[config.mk]
export PLATFORM = asap7
export DESIGN_NAME = spi_reg_ctrl
export DESIGN_NICKNAME = d
export VERILOG_FILES = /design/src/rtl/spi_reg_ctrl.sv
export SDC_FILE = /design/constraint.sdc
export NUM_CORES = 1
export LEC_CHECK = 0
export BUFFER_PORTS_ARGS = -buffer_cell BUFx2_ASAP7_75t_R
export CAP_MARGIN = 40
export CORE_MARGIN = 1
export CORE_UTILIZATION = 30
export CORNER = BC
export DETAILED_ROUTE_END_ITERATION = 8
export RECOVER_POWER = 25
export SYNTH_ARGS = -nofsm -noshare
export SYNTH_HDL_FRONTEND = slang
export SYNTH_SLANG_ARGS = --single-unit
[constraint.sdc]
# times in ps, capacitances in fF
create_clock -name CLK -period 260 [get_ports CLK]
set_input_delay 26 -clock CLK [delete_from_list [all_inputs] [get_ports CLK]]
set_output_delay 26 -clock CLK [all_outputs]
set_load 1 [all_outputs]
[src/rtl/spi_reg_ctrl.sv]
// spi_reg_ctrl: SPI mode-0 slave register file for audio routing control and status interrupts.
`timescale 1ns/1ps
module spi_reg_ctrl #(
    parameter logic [7:0] ID_VALUE    = 8'hA1,
    parameter int         SYNC_STAGES = 2
) (
    input  logic       CLK,
    input  logic       nRESET,
    input  logic       SCLK,
    input  logic       nSS,
    input  logic       MOSI,
    output logic       MISO,
    output logic       MISO_OE,
    input  logic       EMPH,
    input  logic       ERROR,
    input  logic       nOVFL,
    output logic [1:0] SRC_SEL,
    output logic       DAC_MUTE,
    output logic       INT
);
    typedef enum logic [1:0] {IDLE, CMD, DATA} state_t;
    // bit order {nOVFL, ERROR, EMPH, MOSI, nSS, SCLK}; idle levels avoid spurious edges after reset
    localparam logic [5:0] SYNC_RST = 6'b100010;
    logic [SYNC_STAGES-1:0][5:0] sq;
    logic [5:0] s;
    logic [4:0] s_d;
    logic sclk_rise, sclk_fall, nss_fall, nss_s;
    logic [2:0] irq_set, irq_clr;
    state_t state, state_n;
    logic [2:0] bit_cnt;
    logic [7:0] rx, rx_n, tx, rd_data;
    logic [6:0] addr, wr_addr, rd_addr;
    logic [2:0] wr_data, ctrl, mask, flags;
    logic rw, wr_pend, int_q;

    assign s         = sq[SYNC_STAGES-1];
    assign nss_s     = s[1];
    assign sclk_rise = s[0] & ~s_d[0];
    assign sclk_fall = ~s[0] & s_d[0];
    assign nss_fall  = ~s[1] & s_d[1];
    assign irq_set   = {s[3] ^ s_d[2], ~s[5] & s_d[4], s[4] & ~s_d[3]};
    assign irq_clr   = (wr_pend && wr_addr == 7'h03) ? wr_data : 3'b000;
    assign rx_n      = {rx[6:0], s[2]};
    assign rd_addr   = (state == CMD) ? rx_n[6:0] : addr + 7'd1;
    assign MISO      = (state == DATA) && rw && tx[7];
    assign MISO_OE   = ~nss_s;
    assign SRC_SEL   = ctrl[1:0];
    assign DAC_MUTE  = ctrl[2];
    assign INT       = int_q;

    always_comb begin
        rd_data = rd_addr == 7'h00 ? ID_VALUE :
                  rd_addr == 7'h01 ? {5'b0, ctrl} :
                  rd_addr == 7'h02 ? {5'b0, ~s[5], s[4], s[3]} :
                  rd_addr == 7'h03 ? {5'b0, flags} :
                  rd_addr == 7'h04 ? {5'b0, mask} : 8'h00;
    end

    always_comb begin
        state_n = nss_s                                          ? IDLE :
                  (state == IDLE && nss_fall)                    ? CMD  :
                  (state == CMD && sclk_rise && bit_cnt == 3'd7) ? DATA : state;
    end

    always_ff @(posedge CLK or negedge nRESET) begin
        if (!nRESET) state <= IDLE;
        else         state <= state_n;
    end

    always_ff @(posedge CLK or negedge nRESET) begin
        if (!nRESET) begin
            sq      <= {SYNC_STAGES{SYNC_RST}};
            s_d     <= {SYNC_RST[5:3], SYNC_RST[1:0]};
            bit_cnt <= '0;
            rx      <= '0;
            tx      <= '0;
            rw      <= 1'b0;
            addr    <= '0;
            wr_pend <= 1'b0;
            wr_addr <= '0;
            wr_data <= '0;
            ctrl    <= '0;
            mask    <= '0;
            flags   <= '0;
            int_q   <= 1'b0;
        end else begin
            sq      <= {sq[SYNC_STAGES-2:0], {nOVFL, ERROR, EMPH, MOSI, nSS, SCLK}};
            s_d     <= {s[5:3], s[1:0]};
            wr_pend <= 1'b0;
            if (state == IDLE) begin
                bit_cnt <= '0;
                rx      <= '0;
            end else if (!nss_s && sclk_rise) begin
                rx      <= rx_n;
                bit_cnt <= bit_cnt + 3'd1;
                if (bit_cnt == 3'd7 && state == CMD) begin
                    rw   <= rx_n[7];
                    addr <= rx_n[6:0];
                    tx   <= rd_data;
                end else if (bit_cnt == 3'd7) begin
                    if (rw) tx <= rd_data;
                    wr_pend <= ~rw;
                    wr_addr <= addr;
                    wr_data <= rx_n[2:0];
                    addr    <= addr + 7'd1;
                end
            // the fall right after a byte boundary must keep bit 7 on MISO for the next rise
            end else if (!nss_s && sclk_fall && state == DATA && bit_cnt != 3'd0) begin
                tx <= {tx[6:0], 1'b0};
            end
            if (wr_pend && wr_addr == 7'h01) ctrl <= wr_data;
            if (wr_pend && wr_addr == 7'h04) mask <= wr_data;
            flags <= (flags & ~irq_clr) | irq_set;
            int_q <= |(flags & mask);
        end
    end
endmodule

Yosys cells after proc, flatten, opt, wreduce, memory -nomap -nowiden
Index checks and enable logic that the tools add are counted.
{"block": "totals", "reg_bits": 66, "in_bits": 8, "output_inout_bits": 6, "word_cells": 99}
{"block": "classes", "addsub": 2, "eq_ne": 12, "muxes": 25, "n_bitwise": 18, "n_reduce_logical": 26}
{"cell": "8-bit 2-to-1 mux", "count": 6}
{"cell": "7-bit 2-to-1 mux", "count": 5}
{"cell": "7-bit by 2-bit equality test with 1-bit output, second input constant", "count": 3}
{"cell": "3-bit 2-to-1 mux", "count": 7}
{"cell": "7-bit by 1-bit equality test with 1-bit output, second input constant", "count": 2}
{"cell": "7-bit by 3-bit equality test with 1-bit output, second input constant", "count": 2}
{"cell": "1-bit logical AND", "count": 13}
{"cell": "1-bit NOT", "count": 8}
{"cell": "4-bit AND reduction", "count": 2}
{"cell": "7-bit by 1-bit adder with 7-bit output, second input constant", "count": 1}
{"cell": "7-bit logical NOT", "count": 1}
{"cell": "3-bit bitwise AND", "count": 2}
{"cell": "2-bit 2-to-1 mux", "count": 3}
{"cell": "3-bit by 2-bit inequality test with 1-bit output, second input constant", "count": 2}
{"cell": "3-bit AND reduction", "count": 2}
{"cell": "2-bit nonzero test", "count": 3}
{"cell": "3-bit nonzero test", "count": 2}
{"cell": "1-bit bitwise AND", "count": 5}
{"cell": "1-bit 2-to-1 mux", "count": 4}
{"cell": "3-bit by 1-bit adder with 3-bit output, second input constant", "count": 1}
{"cell": "3-bit equality test, second input constant", "count": 1}
{"cell": "3-bit NOT", "count": 1}
{"cell": "3-bit OR", "count": 1}
{"cell": "3-bit OR reduction", "count": 1}
{"cell": "5 further kinds", "count": 5}

Logic depth before layout (Yosys ltp)
Gate-level depths: netlist of the first run.
{"block": "logic_depth", "depth_word": 12, "ltp_mapped": 9, "ltp_nobuf": 6}

Worst setup path before layout of the first run
Ideal clock, no wire load.
{"block": "synth_timing", "path_type": "register to register", "startpoint": "reg bit_cnt[0]", "endpoint": "reg tx[4]", "setup_ps": 15.3, "arrival_time_ps": 234.7, "t_required_ps": 244.7, "path_slack_ps": 10.0, "path_stages_with_launch": 10, "path_buffers": 3, "path_cell_list": "DFFASRHQNx1 > OR3x2 > OR4x1 > BUFx6f > OR2x2 > BUFx6f > OA22x2 > BUFx6f > OR3x4 > OAI21x1"}
{"block": "synth_between", "elab_chain_cells": 4, "word_cells_on_any_way": 10}
{"element": "start: declaration", "line_no": "30", "text": "logic [2:0] bit_cnt;"}
{"element": "start signal: assignment", "line_no": "95", "text": "bit_cnt <= bit_cnt + 3'd1;"}
{"element": "3-bit equality test or 3-bit nonzero test (tied branches)", "line_no": "96, 100, 108"}
{"element": "1-bit logical AND, on equally long branches", "line_no": "96, 108"}
{"element": "3-bit by 2-bit inequality test with 1-bit output (no line) (tied with other cells)"}
{"element": "4-bit AND reduction (no line) or 8-bit 2-to-1 mux (tied branches)"}
{"element": "end signal: assignment", "line_no": "99", "text": "tx <= rd_data;"}
{"element": "end signal: assignment", "line_no": "101", "text": "if (rw) tx <= rd_data;"}
{"element": "end signal: assignment", "line_no": "109", "text": "tx <= {tx[6:0], 1'b0};"}
{"element": "end: declaration", "line_no": "31", "text": "logic [7:0] rx, rx_n, tx, rd_data;"}
Several ways; a longest one is shown, not always the timed one.
A chain may end at the register's enable or synchronous reset.

Final worst setup path of the first run
{"block": "layout_timing", "startpoint": "reg bit_cnt[1]", "endpoint": "reg tx[1]"}
The elaborated chain is that of the path after synthesis.

==> results of run 1 <==
-- metal layers --
layer / global-route usage [%] / share of wire (%)
M2: 12.2 / 42
M3: 9.69 / 48
M4: 1.81 / 7.3
M5: 2.09 / 2.6
M6: 0 / 0
M7: 0 / 0
-- cell type report --
class	count	area, sq um	share of cell area [%]
flip-flops and latches	66	25.0	43.7
multi-input cells	185	19.5	34.1
repair buffers	42	3.27	5.71
tie cells	66	2.89	5.04
well taps	92	2.68	4.69
inverters	46	2.03	3.54
clock buffers	15	1.76	3.08
clock inverters	1	0.0729	0.127
-- synth_stat cells (5+ instances only) --
library cell,count,area share [%]
DFFASRHQNx1,66,52
OR3x1,6,1.1
AND4x1,5,1.1
AND2x2,17,3.1
OA21x2,20,4.2
AOI21x1,7,1.7
NAND2x1,25,4.6
AO21x1,16,2.9
NOR2x1,9,1.6
OR3x4,5,1.4
OAI21x1,7,1.7
BUFx2,14,2.1
AND3x1,11,2.0
OA211x2,14,3.4
INVx1,45,4.1
-- path summary, 6_finish.rpt --
check	slack [ps]	end	startpoint
worst max register to register	23	tx[1]$_DFFE_PN0P_	bit_cnt[1]$_DFFE_PN0P_
worst max-delay path	23	tx[1]$_DFFE_PN0P_	bit_cnt[1]$_DFFE_PN0P_
worst min register to register	29	s[5]$_DFF_PN1_	sq[5]$_DFF_PN1_
worst min-delay path	6	s_d[0]$_DFF_PN0_	nRESET
min in group CLK	13	sq[2]$_DFF_PN0_	MOSI
max in group asynchronous	191	mask[1]$_DFFE_PN0P_	nRESET
-- state kept, by name (all words and copies together), names as in the netlist, 2 cells and up --
register / count
rx: 7
s_d: 5
addr: 7
bit_cnt: 3
wr_data: 3
mask: 3
state: 2
flags: 3
s: 6
sq: 6
wr_addr: 7
ctrl: 3
tx: 8
-- power breakdown --
group	leakage [nW]	total (W)	switching (W)	internal (W)
clock network	1.43	0.000294	0.000131	0.000163
logic	19.8	0.0000589	0.0000370	0.0000219
registers	7.00	0.000251	0.00000534	0.000245
total	28.2	0.000603	0.000174	0.000430
-- per-stage QoR --
stage                     power (W)  area [sq um]
after global placement     0.000309          54.0
after global routing       0.000626          57.2
after CTS                  0.000609          57.2
after detailed placement   0.000310          54.0
final                      0.000603          57.2
after floorplan            0.000294          50.9
-- cell families after synthesis --
group	count (synthesis)	share of synthesized area, %
AND/OR/NAND/NOR	98	19.5
XOR/XNOR	3	1.00
flip-flops	66	52.1
other	1	0.0910
AO/OA/AOI/OAI	84	20.1
buffers and inverters	63	7.25
==> flow_metrics.env, run 1 <==
export IMPL_slew_violations=0
export IMPL_maxCapViolCount=0
export IMPL_cts_resized=0
export IMPL_whs_ps=5.68
export IMPL_drc=0
export IMPL_clk_pin_slew_ps=15
export IMPL_wirelength_m2_um=353
export IMPL_diodes=0
export IMPL_yosysSeqAreaShare_pct=52.1
export IMPL_crit_cells=6
export IMPL_portBuffers=13
export IMPL_postCtsSetupBuffers=0
export IMPL_die_h_um=14.7
export IMPL_relSlewSlack_pct=67.7
export IMPL_final_hold_viol_count=0
export IMPL_finalNetCount=424
export IMPL_critical_path_required_ps=302
export IMPL_crit_fanout=12
export IMPL_ys_flop_type="DFFASRHQNx1"
export IMPL_cts_max_level=3
export IMPL_dieArea_sq_um=215
export IMPL_setup_viol=0
export IMPL_ir_worst_vdd_v=0.00284
export IMPL_rr_worst_depth=6
export IMPL_tns_ps=0
export IMPL_rows=46
export IMPL_ios=14
export IMPL_pre_cts_slack_ps=26.5
export IMPL_cp_slowest_cell="DFFASRHQNx1"
export IMPL_wl_m3_um=411
export IMPL_fp_dieW_um=14.7
export IMPL_ctsHoldBuffers=19
export IMPL_drtAntennaViolNets=0
export IMPL_yosysUniqueCellTypes=34
export IMPL_worst_setup_path_type="register to register"
export IMPL_clk_latency_ps=47
export IMPL_fillers=748
export IMPL_drt_pass1_iter_count=4
export IMPL_start_util_pct=30.8
export IMPL_dp_cells=478
export IMPL_setup_ws_ps=22.9
export IMPL_layout_common_cells="66 x DFFASRHQNx1, 66 x TIEHIx1, 45 x INVx1"
export IMPL_slowest_delay_ps=52
export IMPL_path_cells="OR3x2, OR4x1, OR2x2, OA22x2, OR3x2, OA211x2"
export IMPL_wl_per_cell_um=1.65
export IMPL_core_sq_um=156
export IMPL_grt_pass1_wl_um=1400
export IMPL_routed_via_density=6.10
export IMPL_fmax_mhz=4220
export IMPL_min_path_type="primary input to asynchronous set/reset pin"
export IMPL_crit_top_cell="OR3x2"
export IMPL_fin_cells=513
export IMPL_dpl_hpwl_um=629
export IMPL_powerDensity_mw_per_mm2=10500
export IMPL_async_flop_share_pct=100
export IMPL_ys_warn_count=1
export IMPL_drive_gt1_share_pct=31.4
export IMPL_track_usage_pct=5.23
export IMPL_critPathArrivalTime_ps=279
export IMPL_rsz0062_at_grt="no"
export IMPL_grt_pass1_vias=2883
export IMPL_start_kind="register"
export IMPL_grt_ovfl_total=0
export IMPL_cts_inserted_buffers=9
export IMPL_crit_family="simple AND/OR/NAND/NOR gates"
export IMPL_synth_area_sq_um=48.1
export IMPL_cts_max_path_buffers=2
export IMPL_min_period_ps=237
export IMPL_postSynthAreaPerCell_sq_um=0.153
export IMPL_root_buffer="BUFx4"
export IMPL_skew_ps=2.62
export IMPL_gp_congestion=0.560
export IMPL_cts_tree="built"
export IMPL_crit_buf_inv=0
export IMPL_syn2layout_area_growth_pct=19.1
export IMPL_final_period_utilization_pct=91.2
export IMPL_drt_wl_total_um=849
export IMPL_clock_sinks=66
export IMPL_grt_max_degree=41
export IMPL_synthCells=315
export IMPL_drtIter0Drc=45
export IMPL_p_leak_nw=28.2
export IMPL_routed_wl_m4_um=62
export IMPL_status="complete, no violations"
export IMPL_dr_total_vias=3129
export IMPL_final_util_pct=36.6
export IMPL_endpoint_kind="register"
export IMPL_synth_seq_cells=66
export IMPL_worst_pin_slew_ps=103
Power figures use the tool's default switching activity.
==> run 2: changes to the inputs <==
==> constraint.sdc (replaced) <==
# times in ps, capacitances in fF
create_clock -name CLK -period 225 [get_ports CLK]
set_input_delay 22.5 -clock CLK [delete_from_list [all_inputs] [get_ports CLK]]
set_output_delay 22.5 -clock CLK [all_outputs]
set_load 1 [all_outputs]
==> run 2 against run 1 <==
First-iteration DRC count grew to 2.9 times the previous value. Power grew 14%. Wire length grew 4.4%. Utilization grew 0.50 points. Critical path type unchanged. Largest cell class unchanged.
==> flow_metrics.env, run 2 (same netlist as run 1, synthesis figures left out) <==
export IMPL_status="complete, no violations"
export IMPL_p_leak_nw=29.3
export IMPL_endpoint_kind="register"
export IMPL_diodes=0
export IMPL_start_util_pct=30.8
export IMPL_clock_sinks=66
export IMPL_clk_pin_slew_ps=17
export IMPL_fp_dieW_um=14.7
export IMPL_final_hold_viol_count=0
export IMPL_dieArea_sq_um=215
export IMPL_min_period_ps=214
export IMPL_track_usage_pct=5.42
export IMPL_drive_gt1_share_pct=33.1
export IMPL_cts_resized=0
export IMPL_tns_ps=0
export IMPL_rows=46
export IMPL_skew_ps=3.52
export IMPL_worst_pin_slew_ps=97.1
export IMPL_cts_inserted_buffers=9
export IMPL_setup_viol=0
export IMPL_cts_max_level=3
export IMPL_gp_congestion=0.566
export IMPL_min_path_type="primary input to register"
export IMPL_relSlewSlack_pct=69.6
export IMPL_ir_worst_vdd_v=0.00261
export IMPL_post_dp_cell_area_sq_um=54.7
export IMPL_regMostFlops="tx"
export IMPL_finalNetCount=435
export IMPL_worst_setup_path_type="register to register"
export IMPL_portBuffers=13
export IMPL_critical_path_required_ps=259
export IMPL_grt_pass1_wl_um=1450
export IMPL_drt_wl_total_um=886
export IMPL_grt_max_degree=24
export IMPL_dr_total_vias=3231
export IMPL_clk_latency_ps=48
export IMPL_wl_per_cell_um=1.69
export IMPL_slew_violations=0
export IMPL_fmax_mhz=4670
export IMPL_drtAntennaViolNets=0
export IMPL_drtIter0Drc=132
export IMPL_final_period_utilization_pct=95.2
export IMPL_rsz0062_at_grt="no"
export IMPL_layout_common_cells="66 x DFFASRHQNx1, 66 x TIEHIx1, 45 x INVx1"
export IMPL_grt_ovfl_total=0
export IMPL_die_h_um=14.7
export IMPL_grt_pass1_vias=2982
export IMPL_maxCapViolCount=0
export IMPL_routed_via_density=6.17
export IMPL_cts_tree="built"
export IMPL_start_kind="register"
export IMPL_core_sq_um=156
export IMPL_crit_fanout=12
export IMPL_dpl_hpwl_um=666
export IMPL_drt_pass1_iter_count=4
export IMPL_root_buffer="BUFx4"
export IMPL_critPathArrivalTime_ps=248
export IMPL_largest_reg_flops=8
export IMPL_powerDensity_mw_per_mm2=11900
export IMPL_syn2layout_area_growth_pct=20.7
export IMPL_finalInstanceArea_sq_um=58.0
export IMPL_ios=14
export IMPL_drc=0
export IMPL_cts_max_path_buffers=2
==> run 2: cell types whose count changed in the layout (fill, tap and decap cells not counted) <==
cell / before / now
BUFx12: 0 / 1
INVx5: 0 / 1
BUFx2: 34 / 35
BUFx3: 9 / 18
BUFx6f: 1 / 0
BUFx8: 4 / 1
INVx4: 0 / 3
==> run 2: stage by stage <==
step	hold WS [ps]	utilization, %	total power, W	std cells	setup WS, ps
final	7.52	37.1	0.000690	524	10.8
after global routing	4.45	37.1	0.000715	524	7.23
after CTS	6.03	37.1	0.000695	524	12.5
after detailed placement	23.6	35.0	0.000360	487	15.8
after global placement	23.5	35.0	0.000359	487	17.8
after floorplan	-3.29	-	0.000340	380	-21.6
==> run 2: path summary, 6_finish.rpt <==
kind | start | end | slack, ps | cells after the start
max in group asynchronous | nRESET | mask[2]$_DFFE_PN0P_ | 147 | 4
max reg2reg | bit_cnt[2]$_DFFE_PN0P_ | tx[3]$_DFFE_PN0P_ | 11 | 6
min in group asynchronous | nRESET | rx[0]$_DFFE_PN0P_ | 9 | 3
max | bit_cnt[2]$_DFFE_PN0P_ | tx[3]$_DFFE_PN0P_ | 11 | 6
min reg2reg | sq[4]$_DFF_PN0_ | s[4]$_DFF_PN0_ | 29 | 1
min | SCLK | sq[0]$_DFF_PN0_ | 8 | 4
==> run 2: layer usage <==
layer,vias up,wire length [um],track usage [%]
M7,-,0,0
M6,0,0,0
M5,0,19,1.94
M4,19,57,1.99
M3,116,452,10.7
M2,1867,356,11.9
M1,1229,-,-
==> run 2: critical path, cell delays in order (launching register included) <==
cell	delay, ps
DFFASRHQNx1	49
OR3x2	30
OR4x1	27
OR2x2	19
OA22x2	29
OR3x4	38
OAI21x1	6
==> run 2: area by class of cell <==
type                    instances  area (sq um)
multi-input cells             185          19.5
tie cells                      66          2.89
inverters                      46          2.03
fillers                       754          98.3
well taps                      92          2.68
flip-flops and latches         66          25.0
repair buffers                 53          4.13
clock buffers                  11          1.33
clock inverters                 5         0.437
==> run 2: what timing repair did <==
action,CTS,global route
endpoints found under the setup margin,0,0
setup buffers,0,0
hold endpoints to repair,22,0
hold buffers,21,0
==> run 2: where the power goes <==
| group | internal [W] | switching (W) |
|---|---|---|
| Combinational | 0.0000273 | 0.0000440 |
| Sequential | 0.000283 | 0.00000571 |
| Clock | 0.000159 | 0.000172 |
